File: src/rtl/id_issue_queue_pkg.sv
// ============================================================================
// Module : id_issue_queue_pkg
// Brief  : Shared widths for the IF/ID issue-queue slice.
// Rev    : 1.0  initial release
// ============================================================================
`default_nettype none

package id_issue_queue_pkg;

    localparam int XLEN       = 64;
    localparam int FETCH_W    = 64;
    localparam int INST_W     = 32;
    localparam int REG_ADDR_W = 5;

    // One queue entry is {pc, fetch word, upper vector bits}.
    function automatic int qe_width(input int xlen, input int fetch_w);
        return xlen + fetch_w + INST_W;
    endfunction

endpackage

`default_nettype wire

File: src/rtl/id_haz_scoreboard.sv
// ============================================================================
// Module : id_haz_scoreboard
// Brief  : Tracks in-flight long-latency writers and flags a RAW hazard on the head.
// Rev    : 1.0  initial release
// ============================================================================
`default_nettype none

module id_haz_scoreboard #(
    parameter int HAZ_DEPTH = 1
) (
    input  logic                                      clk,
    input  logic                                      rst_n,
    input  logic                                      i_flush,
    input  logic                                      i_d_ready,
    input  logic                                      i_d_valid,
    input  logic                                      i_issue,
    input  logic [id_issue_queue_pkg::REG_ADDR_W-1:0] i_rs1,
    input  logic [id_issue_queue_pkg::REG_ADDR_W-1:0] i_rs2,
    input  logic                                      i_rs1_en,
    input  logic                                      i_rs2_en,
    input  logic                                      i_rf_we,
    input  logic [id_issue_queue_pkg::REG_ADDR_W-1:0] i_rf_waddr,
    input  logic                                      i_long,
    output logic                                      o_stallreq
);
    import id_issue_queue_pkg::*;

    logic [HAZ_DEPTH-1:0]                 r_v;
    logic [HAZ_DEPTH-1:0][REG_ADDR_W-1:0] r_waddr;
    logic                                 w_new_v;
    logic                                 w_hit;

    assign w_new_v = i_issue & i_rf_we & i_long & (i_rf_waddr != '0);

    // Slots only move when EX advances; an idle EX cycle shifts in a bubble.
    always_ff @(posedge clk) begin
        if (!rst_n || i_flush) begin
            r_v     <= '0;
            r_waddr <= '0;
        end else if (i_d_ready) begin
            r_v[0]     <= w_new_v;
            r_waddr[0] <= i_rf_waddr;
            for (int i = HAZ_DEPTH - 1; i > 0; i--) begin
                r_v[i]     <= r_v[i-1];
                r_waddr[i] <= r_waddr[i-1];
            end
        end
    end

    always_comb begin
        w_hit = 1'b0;
        for (int i = 0; i < HAZ_DEPTH; i++) begin
            if (r_v[i] &&
                ((i_rs1_en && (i_rs1 == r_waddr[i]) && (i_rs1 != '0)) ||
                 (i_rs2_en && (i_rs2 == r_waddr[i]) && (i_rs2 != '0))))
                w_hit = 1'b1;
        end
    end

    assign o_stallreq = i_d_valid & w_hit;

endmodule

`default_nettype wire

File: src/rtl/id_issue_queue.sv
// ============================================================================
// Module : id_issue_queue
// Brief  : Fetch-to-decode instruction queue with long-latency hazard stall.
// Rev    : 1.0  initial release
// ============================================================================
`default_nettype none

module id_issue_queue #(
    parameter int XLEN      = id_issue_queue_pkg::XLEN,
    parameter int FETCH_W   = id_issue_queue_pkg::FETCH_W,
    parameter int DEPTH     = 4,
    parameter int HAZ_DEPTH = 1
) (
    input  logic                                      clk,
    input  logic                                      rst_n,
    input  logic                                      flush,
    input  logic                                      f_valid,
    output logic                                      f_ready,
    input  logic [XLEN-1:0]                           f_pc,
    input  logic [FETCH_W-1:0]                        f_data,
    input  logic [31:0]                               f_csr_vec_h,
    output logic                                      d_valid,
    input  logic                                      d_ready,
    output logic [XLEN-1:0]                           d_pc,
    output logic [31:0]                               d_inst,
    output logic [31:0]                               d_csr_vec_h,
    input  logic [id_issue_queue_pkg::REG_ADDR_W-1:0] dec_rs1,
    input  logic [id_issue_queue_pkg::REG_ADDR_W-1:0] dec_rs2,
    input  logic                                      dec_rs1_en,
    input  logic                                      dec_rs2_en,
    input  logic                                      dec_rf_we,
    input  logic [id_issue_queue_pkg::REG_ADDR_W-1:0] dec_rf_waddr,
    input  logic                                      dec_long,
    output logic                                      stallreq_id,
    output logic                                      issue,
    output logic [$clog2(DEPTH):0]                    q_count
);
    import id_issue_queue_pkg::*;

    localparam int AW   = $clog2(DEPTH);
    localparam int QE_W = qe_width(XLEN, FETCH_W);

    logic [QE_W-1:0]    r_mem [DEPTH];
    logic [AW:0]        r_wr;
    logic [AW:0]        r_rd;

    logic               w_full;
    logic               w_empty;
    logic               w_push;
    logic               w_pop;
    logic [QE_W-1:0]    w_head;
    logic [XLEN-1:0]    w_head_pc;
    logic [FETCH_W-1:0] w_head_data;
    logic [31:0]        w_head_vec;
    logic [INST_W-1:0]  w_inst;

    assign w_full  = (r_wr[AW] != r_rd[AW]) && (r_wr[AW-1:0] == r_rd[AW-1:0]);
    assign w_empty = (r_wr == r_rd);
    assign w_push  = f_valid & f_ready & ~flush;
    assign w_pop   = issue;

    always_ff @(posedge clk) begin
        if (!rst_n || flush) begin
            r_wr <= '0;
            r_rd <= '0;
        end else begin
            if (w_push) r_wr <= r_wr + (AW+1)'(1);
            if (w_pop)  r_rd <= r_rd + (AW+1)'(1);
        end
    end

    always_ff @(posedge clk) begin
        if (w_push)
            r_mem[r_wr[AW-1:0]] <= {f_pc, f_data, f_csr_vec_h};
    end

    assign w_head      = r_mem[r_rd[AW-1:0]];
    assign w_head_pc   = w_head[QE_W-1 -: XLEN];
    assign w_head_data = w_head[INST_W +: FETCH_W];
    assign w_head_vec  = w_head[INST_W-1:0];

    generate
        if (FETCH_W == INST_W) begin : g_single_word
            assign w_inst = w_head_data[INST_W-1:0];
        end else begin : g_word_select
            localparam int WI = $clog2(FETCH_W / INST_W);
            logic [WI-1:0] w_idx;
            assign w_idx  = w_head_pc[WI+1:2];
            assign w_inst = w_head_data[w_idx*INST_W +: INST_W];
        end
    endgenerate

    // Outputs are zeroed while empty so the decoder sees a clean bubble.
    assign f_ready     = ~w_full;
    assign d_valid     = ~w_empty;
    assign d_pc        = d_valid ? w_head_pc  : '0;
    assign d_inst      = d_valid ? w_inst     : '0;
    assign d_csr_vec_h = d_valid ? w_head_vec : '0;
    assign issue       = d_valid & d_ready & ~stallreq_id;
    assign q_count     = r_wr - r_rd;

    id_haz_scoreboard #(
        .HAZ_DEPTH (HAZ_DEPTH)
    ) u_haz (
        .clk        (clk),
        .rst_n      (rst_n),
        .i_flush    (flush),
        .i_d_ready  (d_ready),
        .i_d_valid  (d_valid),
        .i_issue    (issue),
        .i_rs1      (dec_rs1),
        .i_rs2      (dec_rs2),
        .i_rs1_en   (dec_rs1_en),
        .i_rs2_en   (dec_rs2_en),
        .i_rf_we    (dec_rf_we),
        .i_rf_waddr (dec_rf_waddr),
        .i_long     (dec_long),
        .o_stallreq (stallreq_id)
    );

endmodule

`default_nettype wire

File: config.mk
export PLATFORM = asap7
export DESIGN_NAME = id_issue_queue
export DESIGN_NICKNAME = d
export VERILOG_FILES = /design/src/rtl/id_issue_queue_pkg.sv /design/src/rtl/id_haz_scoreboard.sv /design/src/rtl/id_issue_queue.sv
export SDC_FILE = /design/constraint.sdc
export NUM_CORES = 1
export LEC_CHECK = 0
export ABC_AREA = 1
export BUFFER_PORTS_ARGS = -buffer_cell BUFx4_ASAP7_75t_R
export CAP_MARGIN = 25
export CORE_MARGIN = 1.2
export CORE_UTILIZATION = 45
export CORNER = BC
export DETAILED_ROUTE_END_ITERATION = 16
export GPL_TIMING_DRIVEN = 0
export PLACE_DENSITY = 0.72
export SYNTH_ARGS = -nofsm -noshare
export SYNTH_HDL_FRONTEND = slang
export SYNTH_SLANG_ARGS = --single-unit
File: constraint.sdc
# times in ps, capacitances in fF
create_clock -name clk -period 270 [get_ports clk]
set_clock_uncertainty 15 [all_clocks]
set_input_delay 0 -clock clk [delete_from_list [all_inputs] [get_ports clk]]
set_output_delay 0 -clock clk [all_outputs]
set_load 3 [all_outputs]
==> summary.txt, run 1 <==
Global routing
  • First-pass GRT wire length: 18,710 um
  • Congestion Overflow GR: 0
  • Total global-route track usage: 0.1281
  • Number of global-route vias before repair: 33,540
  • Pin count of the biggest net entering global routing: 27

Pwr
  • Combinational share of power: 0.215
  • Pleak: 469.1 nW
  • Total power: 9.519 mW
  • Max rail drop VDD: 0.009317 V
  • Sw Pwr: 2.429 mW
  • Power per Cell Area: 15,330 nW/um^2
  • P_int: 7.090 mW
  • Sw Share: 0.2551
  • Clock share of power: 0.316
  • Seq pwr share: 0.469

Setup path
  • Data arrival, critical path: 348 ps
  • Setup CP Type: register to register
  • Critical Path End Type: register
  • Worst-path maximum fanout: 11
  • Required time worst endpoint: 315 ps
  • Worst setup SP type: register

Synth
  • Synth Instances: 3,659
  • Syn_area_per_cell: 0.1222 sq um
  • Seq/Total Area, Yosys: 0.4267
  • Post-synth top area cell: DFFHQNx1
  • Synth Cell Area: 447.0 sq um
  • Number of synthesized register bits: 654
  • Yosys top cell area share: 0.4267
  • Post-synthesis cell type count: 25
  • Synth top area cells: DFFHQNx1, OA21x2, AO21x1
  • Syn nets: 3,844
  • Yosys warns: 1

STA
  • Post-route setup slack: -32.25 ps
  • Max Clock Freq: 3309 MHz
  • Final hold vios: 0
  • Post-route minimum period: 302.2 ps
  • Hold_ws: 1.912 ps
  • Slew Limit Fails: 0
  • RSZ-0062 raised after global routing: yes
  • Final worst-path cycle share: 1.119
  • Final setup TNS: -13,835 ps
  • Worst slew margin: 0.8303
  • Worst slew pin tran: 54.29 ps
  • # setup viols final: 760

CTS
  • Max Root-Sink Buffers: 3
  • Clock sink count: 654
  • Worst-skew pair later-pin latency: 75 ps
  • Root Driver: BUFx8
  • Reg clk slew, reported paths: 27 ps
  • CTS H-tree lvls: 2
  • CTS tree: built
  • CTS buffer count: 36

Place
  • Cells after DPL: 4,268
  • Final Wtd Congestion: 0.5626
  • Final HPWL from detailed placement: 7998 um
  • Port bufs: 318

Layout
  • Antenna Cells: 0
  • Synth-to-Final Area Change: 38.94%
  • Final net count: 5,288
  • Layout Cells excl Fill: 5,422
  • Layout cell share with drive strength beyond 1: 0.5307
  • Fin util: 0.6309

Die
  • Die H: 33.92 um
  • Starting Density: 0.4541
  • Core area: 984.3 sq um
  • Width of the die: 33.92 um
  • I/O pins: 319
  • Number of core rows: 116
  • Die Area: 1150 sq um

Routing
  • Final WL: 13,070 um
  • DRT iter0 DRCs: 540
  • Final antenna-violating net count: 0
  • DRC Markers: 0
  • Via count: 37,770
  • WL/cell: 2.411 um
  • Vias per inst: 6.967
  • DRT Pass-1 Iters: 5

Outcome
  • Status: finished, violations left
  • Failing checks: setup timing

Job
  • MaxCap Viol Count: 0

Min path
  • Min-Delay Path Class: input pin to register
-- worst paths after layout --
check	from	end	slack, ps	cells past startpoint
max reg2reg	r_rd[0]	r_mem[1][34]	-32	12
max	r_rd[0]	r_mem[1][34]	-32	12
min reg2reg	r_mem[0][55]	r_mem[0][55]	30	2
min	f_csr_vec_h[0]	r_mem[3][0]	2	9
-- flip-flops by register name, indices dropped and copies added, names as in the netlist, named ones only --
name	count
r_rd	3
r_wr	3
u_haz.r_waddr	5
u_haz.r_v	1
r_mem	640
-- worst max-delay path, stage by stage (launching register included) --
cell and delay (ps):
DFFHQNx2 46, XOR2x2 31, NOR2x2 12, BUFx6f 15, NAND2x2 8, AND3x1 23
BUFx6f 16, BUFx6f 14, NAND2x2 14, BUFx12f 21, BUFx12f 24, NAND2x1 10
OA21x2 17
-- cells in the final DEF, fill, tap and decap left out, drive strengths merged --
| master | netlist | final |
|---|---|---|
| AND2 | 37 | 37 |
| AND3 | 3 | 3 |
| AO21 | 481 | 481 |
| AO32 | 32 | 32 |
| AOI21 | 75 | 75 |
| AOI22 | 1 | 1 |
| BUF | 270 | 1729 |
| CKINVDC | 0 | 2 |
| DFFHQN | 654 | 654 |
| FA | 1 | 1 |
| INV | 498 | 508 |
| NAND2 | 382 | 383 |
| NAND3 | 2 | 2 |
| NOR2 | 393 | 393 |
| OA21 | 774 | 774 |
| OA211 | 3 | 3 |
| OAI21 | 40 | 40 |
| OAI22 | 1 | 1 |
| OR5 | 1 | 1 |
| XNOR2 | 1 | 1 |
| XOR2 | 10 | 10 |
-- synthesized netlist by cell type --
cell,number
OA21x2,774
DFFHQNx1,654
INVx1,498
AO21x1,481
NOR2x1,392
NAND2x1,377
BUFx2,198
AOI21x1,75
BUFx3,47
OAI21x1,40
AND2x2,37
AO32x1,32
BUFx4f,22
XOR2x2,10
NAND2x2,5
AND3x1,3
BUFx6f,3
OA211x2,3
NAND3x1,2
AOI22x1,1
FAx1,1
NOR2x2,1
OAI22x1,1
OR5x1,1
XNOR2x2,1
-- power groups by stage --
| stage | logic, mW | registers (mW) | clock network (mW) |
|---|---|---|---|
| 4_1_cts | 1.93 | 4.45 | 3.00 |
| 3_5_place_dp | 1.54 | 4.57 | 0 |
| 5_1_grt | 2.12 | 4.48 | 3.10 |
| 2_1_floorplan | 1.25 | 4.55 | 0 |
| 6_report | 2.05 | 4.47 | 3.00 |
| 3_3_place_gp | 1.54 | 4.57 | 0 |
-- metrics by stage --
step | instance area, sq um | setup slack, ps
after detailed placement | 487.9 | -22.95
after global placement | 487.9 | -22.72
after CTS | 592.4 | -24.34
after floorplan | 447.0 | 6.945
final | 621.0 | -32.25
after global routing | 621.0 | -34.83
-- per-layer routing --
metal	wire length, um	GRT usage	up-vias
M7	0	0	-
M6	0	0	0
M5	325	0.02102	0
M4	1483	0.02983	290
M3	6382	0.2633	2316
M2	4881	0.3078	20560
M1	-	-	14610
-- timing repair --
item | 4_1_cts | 5_1_grt
setup buffers | 34 | 43
setup endpoints to repair | 748 | 774
gates resized for setup | 488 | 387
hold buffers | 882 | 89
pin swaps | 9 | 19
cloned | 35 | 23
endpoints found under the hold margin | 654 | 75
-- final cells by class --
| type | instances | area (sq um) |
|---|---|---|
| fillers | 4801 | 363.3 |
| multi-input cells | 2238 | 221.4 |
| flip-flops and latches | 654 | 190.8 |
| repair buffers | 1418 | 127.2 |
| plain buffers | 257 | 34.61 |
| inverters | 498 | 21.86 |
| clock buffers | 54 | 15.06 |
| well taps | 291 | 8.486 |
| clock inverters | 12 | 1.618 |
-- kinds of logic after synthesis --
logic type      count (synthesis)  synth area share
simple gates                  818            0.1613
flops                         654            0.4267
xor+xnor                       11          0.003947
fa+ha+maj                       1         0.0004567
compound gates               1407            0.3107
buf+inv                       768           0.09695
Note: power is estimated with default switching activity, not from simulation.
==> inputs of run 2 (changes only) <==
--- a/config.mk
+++ b/config.mk
@@ -12,8 +12,11 @@
 export CORE_UTILIZATION = 45
 export CORNER = BC
 export DETAILED_ROUTE_END_ITERATION = 16
+export GPL_ROUTABILITY_DRIVEN = 0
 export GPL_TIMING_DRIVEN = 0
-export PLACE_DENSITY = 0.72
+export PLACE_DENSITY = 0.71
 export SYNTH_ARGS = -nofsm -noshare
 export SYNTH_HDL_FRONTEND = slang
+export SYNTH_HIERARCHICAL = 1
+export SYNTH_MINIMUM_KEEP_SIZE = 0
 export SYNTH_SLANG_ARGS = --single-unit
==> run 2 against run 1 <==
The run still ends with setup timing unresolved. Register-to-register slack gained 14 ps. Area after synthesis grew 32%. Clock power grew 6.7%. Fmax grew 0.73%. Final cell count grew 16%. Largest cell class unchanged. Clock-buffer cell count grew 9.
==> summary.txt, run 2 <==
Outcome
  • Status: finished, violations left
  • Failing checks: setup timing

Die
  • Die H: 38.64 um
  • Starting Density: 0.4550
  • I/O pins: 319
  • Width of the die: 38.64 um
  • Die Area: 1493 sq um
  • Core area: 1299 sq um
  • Number of core rows: 133

Synth
  • Post-synth top area cell: DFFHQNx1
  • Commonest cells post-synth: DFFHQNx1, OAI21x1, INVx1, NAND3x1, NAND2x2
  • Top-count cell post-synth: DFFHQNx1
  • Syn_area_per_cell: 0.1371 sq um
  • Async set-or-reset flop fraction in the synthesized netlist: 0
  • Synth top area cells: DFFHQNx1, NAND3x1, NAND2x2
  • Synth Cell Area: 591.1 sq um
  • Number of synthesized register bits: 654
  • Syn nets: 4,496
  • Top FF cell, synth: DFFHQNx1
  • Seq/Total Area, Yosys: 0.3226
  • Yosys warns: 33
  • Yosys top cell area share: 0.3226
  • Synth Instances: 4,311
  • Post-synthesis cell type count: 30

Pwr
  • Power per Cell Area: 15,630 nW/um^2
  • Total power: 11.93 mW
  • Pleak: 522.7 nW
  • Max rail drop VDD: 0.006797 V

CTS
  • Max Root-Sink Buffers: 3
  • Reg clk slew, reported paths: 15 ps
  • CTS buffer count: 38
  • Root Driver: BUFx8
  • Worst-skew pair later-pin latency: 80 ps
  • Clock sink count: 654
  • CTS tree: built
  • CTS H-tree lvls: 2

Layout
  • Most frequent cells in the layout: BUFx2, DFFHQNx1, OAI21x1, INVx1, NAND2x2
  • Max reg flops: 640
  • Layout Cells excl Fill: 6,268
  • Commonest non-fill, non-tap cell in the layout: BUFx2
  • Synth-to-Final Area Change: 29.12%
  • Layout cell share with drive strength beyond 1: 0.4869
  • Final net count: 6,091
  • Antenna Cells: 0
  • Fin util: 0.5875

Setup path
  • Worst path bufs/invs: 4
  • FF-to-FF setup slack: -19 ps
  • Required time worst endpoint: 255 ps
  • Data arrival, critical path: 285 ps
  • R2R depth: 9
  • Crit-path cells: INVx3, AO21x1, OAI21x1, INVx3, BUFx3, OAI21x1, NOR2x1, BUFx4f
  • CP max stage cell: DFFHQNx1
  • Worst setup SP type: register
  • Setup CP Type: register to output pin
  • R2r startpoint: r_wr[2]
  • Reg2reg end: r_mem[2][37]
  • Critical Path End Type: output pin
  • Slowest stage delay, CP: 47 ps
  • Critical path's top delay family: buffers and inverters
  • Worst-path maximum fanout: 8

STA
  • Worst slew margin: 0.6078
  • RSZ-0062 raised after global routing: yes
  • Post-route minimum period: 300.1 ps
  • Final worst-path cycle share: 1.111
  • Hold_ws: 5.580 ps
  • Worst slew pin tran: 125.5 ps
  • Max Clock Freq: 3333 MHz
  • # setup viols final: 165
  • Post-route setup slack: -30.05 ps
  • Final hold vios: 0
  • Slew Limit Fails: 0

Routing
  • Final WL: 15,860 um
  • DRC Markers: 0
  • Final antenna-violating net count: 0
  • M4 WL post-DR: 1381 um
  • WL/cell: 2.530 um
  • DRT Pass-1 Iters: 4
  • Via count: 44,450
  • DRT iter0 DRCs: 482
  • M3 routed WL: 8083 um
  • Vias per inst: 7.092
  • M2 WL: 5981 um

Global routing
  • Number of global-route vias before repair: 40,400
  • Pin count of the biggest net entering global routing: 24
  • First-pass GRT wire length: 22,680 um
  • Total global-route track usage: 0.1211
  • Congestion Overflow GR: 0

Place
  • Final HPWL from detailed placement: 10,730 um
  • Pre-CTS setup slack: -29.09 ps
  • Cells after DPL: 4,962
  • Port bufs: 318

Min path
  • Hold endpoint: r_rd[2]
  • WHS Path Cells: 11
  • Hold Startpoint: dec_rs1[1]
  • Min-Delay Path Class: input pin to register

Job
  • MaxCap Viol Count: 0
-- run 2: cell count changes in the layout (fill, tap and decap cells not counted), moves of 181 or more --
cell     change
BUFx2      +181
AO21x1     -288
OAI21x1    +550
NAND3x1    +479
NAND2x2    +382
AOI21x1    +185
NAND2x1    -267
OA21x2     -481
-- run 2: worst min-delay path: stages --
cell	delay (ps)
BUFx4	16
OAI21x1	7
NAND3x1	12
AOI21x1	9
INVx1	7
NAND2x1	10
BUFx3	15
NOR3x1	7
OAI21x1	10
OAI21x1	9
NOR2x1	6
-- run 2: metrics by stage --
stage	setup TNS, ps	cell area [sq um]
finish	-2359	763.3
global route	-4107	763.3
CTS	-3820	734.4
detailed placement	-173.4	633.6
global placement	-143.1	633.6
floorplan	-52.29	591.5
-- run 2: routing by layer --
layer / share of wire / up-vias / global-route usage
M7: 0.00019 / - / 0
M6: 0.000063 / 2 / 0
M5: 0.026 / 2 / 0.02246
M4: 0.087 / 302 / 0.02142
M3: 0.51 / 2264 / 0.2584
M2: 0.38 / 24720 / 0.2829
M1: - / 17160 / -
-- run 2: layout make-up --
| type | count | area [sq um] |
|---|---|---|
| Timing Repair Buffer | 1559 | 131.8 |
| Sequential cell | 654 | 190.7 |
| Buffer | 372 | 50.91 |
| Clock inverter | 6 | 1.327 |
| Fill cell | 6399 | 536.0 |
| Tap cell | 333 | 9.710 |
| Clock buffer | 63 | 16.80 |
| Multi-Input combinational cell | 2777 | 339.7 |
| Inverter | 504 | 22.31 |
-- run 2: repair_timing --
| item | CTS | global route |
|---|---|---|
| endpoints found under the hold margin | 654 | 106 |
| pin swaps | 15 | 34 |
| resized for setup | 225 | 421 |
| setup endpoints to repair | 154 | 500 |
| setup buffers | 20 | 22 |
| hold buffers | 1014 | 155 |
| cloned | 3 | 29 |
-- run 2: logic make-up (layout without fill, tap and decap cells) --
kind of cell | after synthesis | count (layout) | share of synthesized area
xor+xnor | 10 | 10 | 0.002738
compound gates | 1373 | 1373 | 0.2559
simple gates | 1393 | 1393 | 0.3134
flops | 654 | 654 | 0.3226
buf+inv | 880 | 2504 | 0.1050
fa+ha+maj | 1 | 1 | 0.0003453
-- run 2: where the power goes --
| group | total, mW | switching (mW) | internal (mW) | leakage, nW |
|---|---|---|---|---|
| clock network | 3.20 | 1.43 | 1.77 | 17.2 |
| registers | 4.89 | 0.295 | 4.59 | 98.7 |
| logic | 3.85 | 2.02 | 1.83 | 407 |
-- run 2: how the worst max path moves through the flow --
stage | start | to | slack [ps] | depth (start not counted)
after floorplan | r_wr[0] | u_haz/r_v | -19 | 14
after global placement | r_rd[1] | u_haz/r_v | -28 | 13
after detailed placement | r_rd[1] | u_haz/r_v | -29 | 13
after CTS | r_wr[0] | issue | -33 | 12
after global routing | register | d_inst[27] | -42 | 8
final | register | d_inst[27] | -30 | 8
==> inputs of run 3 (changes only) <==
--- a/config.mk
+++ b/config.mk
@@ -6,15 +6,14 @@
 export NUM_CORES = 1
 export LEC_CHECK = 0
 export ABC_AREA = 1
-export BUFFER_PORTS_ARGS = -buffer_cell BUFx4_ASAP7_75t_R
 export CAP_MARGIN = 25
-export CORE_MARGIN = 1.2
-export CORE_UTILIZATION = 45
+export CORE_UTILIZATION = 55
 export CORNER = BC
 export DETAILED_ROUTE_END_ITERATION = 16
+export DONT_BUFFER_PORTS = 1
 export GPL_ROUTABILITY_DRIVEN = 0
 export GPL_TIMING_DRIVEN = 0
-export PLACE_DENSITY = 0.71
+export PLACE_DENSITY = 0.8
 export SYNTH_ARGS = -nofsm -noshare
 export SYNTH_HDL_FRONTEND = slang
 export SYNTH_HIERARCHICAL = 1
==> run 3 against run 2 <==
The flow still finishes with violations (setup timing). Register-to-register slack lost 6 ps. Routed wire length grew 0.52%. Global-route usage grew 2.4 points. First-iteration DRC count grew 32%. Power shrank 1.7%. Final area shrank 3.9%. Hold slack lost 3.9 ps. Combinational power shrank 3%. Final cell count shrank 2.4%. Worst setup slack lost 12 ps.
==> summary.txt, run 3 (synthesis results as in run 2) <==
Outcome
  • Status: finished, violations left
  • Failing checks: setup timing

Setup path
  • Worst-path maximum fanout: 7
  • CP max stage cell: DFFHQNx1
  • Critical path's top delay family: simple AND/OR/NAND/NOR gates
  • Slowest stage delay, CP: 44 ps
  • Worst path bufs/invs: 3
  • Reg2reg end: u_haz/r_v
  • Critical Path End Type: output pin
  • FF-to-FF setup slack: -25 ps
  • R2R depth: 13
  • R2r startpoint: r_wr[0]
  • Worst setup SP type: register
  • Required time worst endpoint: 255 ps
  • Data arrival, critical path: 297 ps
  • Setup CP Type: register to output pin
  • Crit-path cells: XOR2x2, NOR2x2, NAND2x2, BUFx6f, BUFx12f, NAND2x2, AOI21x1, INVx1, NAND2x1, AOI21x1

Global routing
  • First-pass GRT wire length: 22,120 um
  • Congestion Overflow GR: 0
  • Total global-route track usage: 0.1447
  • Number of global-route vias before repair: 38,790
  • Pin count of the biggest net entering global routing: 26

CTS
  • CTS buffer count: 37
  • Root Driver: BUFx8
  • Reg clk slew, reported paths: 19 ps
  • Max Root-Sink Buffers: 3
  • Worst-skew pair later-pin latency: 75 ps
  • Clock sink count: 654
  • CTS tree: built
  • CTS H-tree lvls: 2

Die
  • Core area: 1069 sq um
  • I/O pins: 319
  • Die H: 34.78 um
  • Number of core rows: 121
  • Starting Density: 0.5529
  • Die Area: 1210 sq um
  • Width of the die: 34.78 um

Pwr
  • Pleak: 480.2 nW
  • Power per Cell Area: 15,980 nW/um^2
  • Max rail drop VDD: 0.01447 V

Min path
  • Hold endpoint: r_mem[3][73]
  • WHS Path Cells: 9
  • Hold Startpoint: f_data[41]
  • Min-Delay Path Class: input pin to register

Routing
  • Final WL: 15,940 um
  • DRT Pass-1 Iters: 7
  • Final antenna-violating net count: 0
  • DRT iter0 DRCs: 638
  • DRC Markers: 0
  • Vias per inst: 7.362
  • WL/cell: 2.605 um
  • Via count: 45,040

Layout
  • Max reg flops: 640
  • Final net count: 5,971
  • Layout cell share with drive strength beyond 1: 0.4755
  • Synth-to-Final Area Change: 24.15%
  • Antenna Cells: 0
  • Commonest non-fill, non-tap cell in the layout: BUFx2
  • Most frequent cells in the layout: BUFx2, DFFHQNx1, OAI21x1, INVx1, NAND2x2

STA
  • Final hold vios: 0
  • Hold_ws: 1.701 ps
  • # setup viols final: 129
  • Max Clock Freq: 3204 MHz
  • Final setup TNS: -3256 ps
  • Worst slew pin tran: 72.22 ps
  • Post-route setup slack: -42.13 ps
  • Worst slew margin: 0.7743
  • Final worst-path cycle share: 1.156
  • RSZ-0062 raised after global routing: yes
  • Slew Limit Fails: 0
  • Post-route minimum period: 312.1 ps

Place
  • Final HPWL from detailed placement: 10,150 um
  • Port bufs: 0

Job
  • MaxCap Viol Count: 0
run 3: changes by cell type in the layout (fill, tap and decap cells not counted), sizes merged:
| cell | change |
|---|---|
| BUF | -123 |
| INV | +4 |
| CKINVDC | -1 |
run 3: tightest hold or removal path: stages:
cell	delay, ps
BUFx2	10
BUFx2	12
BUFx2	12
BUFx2	12
BUFx2	13
BUFx2	12
BUFx2	18
NOR2x1	10
AOI21x1	6
run 3: through the flow:
| step | cell area (sq um) | cells | total power [mW] | setup WS [ps] | util |
|---|---|---|---|---|---|
| floorplan | 591.5 | 4311 | 7.767 | -19.24 | - |
| detailed placement | 600.3 | 4614 | 8.025 | -52.66 | 0.5615 |
| CTS | 692.8 | 5646 | 11.45 | -46.24 | 0.6480 |
| global route | 733.9 | 6118 | 11.98 | -52.33 | 0.6864 |
| global placement | 600.3 | 4614 | 7.982 | -51.05 | 0.5615 |
| finish | 733.9 | 6118 | 11.73 | -42.13 | 0.6864 |
run 3: repair_timing:
action / 4_1_cts / 5_1_grt
hold buffers: 942 / 428
setup buffers: 17 / 29
gates resized for setup: 152 / 132
endpoints found under the hold margin: 654 / 260
gates cloned: 5 / 21
pin swaps: 24 / 22
setup endpoints to repair: 223 / 466
run 3: worst max-delay path by stage:
stage,startpoint,endpoint,slack [ps],cells after the start
after floorplan,r_wr[0],u_haz/r_v,-19,14
after global placement,r_wr[0],u_haz/r_v,-51,14
after detailed placement,r_wr[0],u_haz/r_v,-53,14
after CTS,r_wr[0],issue,-46,11
after global routing,r_wr[0],issue,-52,10
final,r_wr[0],issue,-42,10
run 3: power by group:
group,switching (mW),total (mW),leakage (nW),internal (mW)
Combinational,2.03,3.74,365,1.71
Clock,1.43,3.09,16.4,1.66
Sequential,0.299,4.89,98.7,4.59
run 3: metal layers:
metal,vias up,global-route usage,wire length [um]
M4,424,0.03670,1861
M3,3123,0.3057,8058
M6,0,0,0
M2,24570,0.3274,5406
M7,-,0,0
M1,16920,-,-
M5,0,0.03334,612
run 3: final cells by class:
class                   instances  area, sq um
flip-flops and latches        654        190.7
clock inverters                 9        1.429
fillers                      4689        335.2
inverters                     504        22.31
plain buffers                 371        45.05
well taps                     303        8.835
repair buffers               1441        110.3
clock buffers                  59        15.76
multi-input cells            2777        339.5
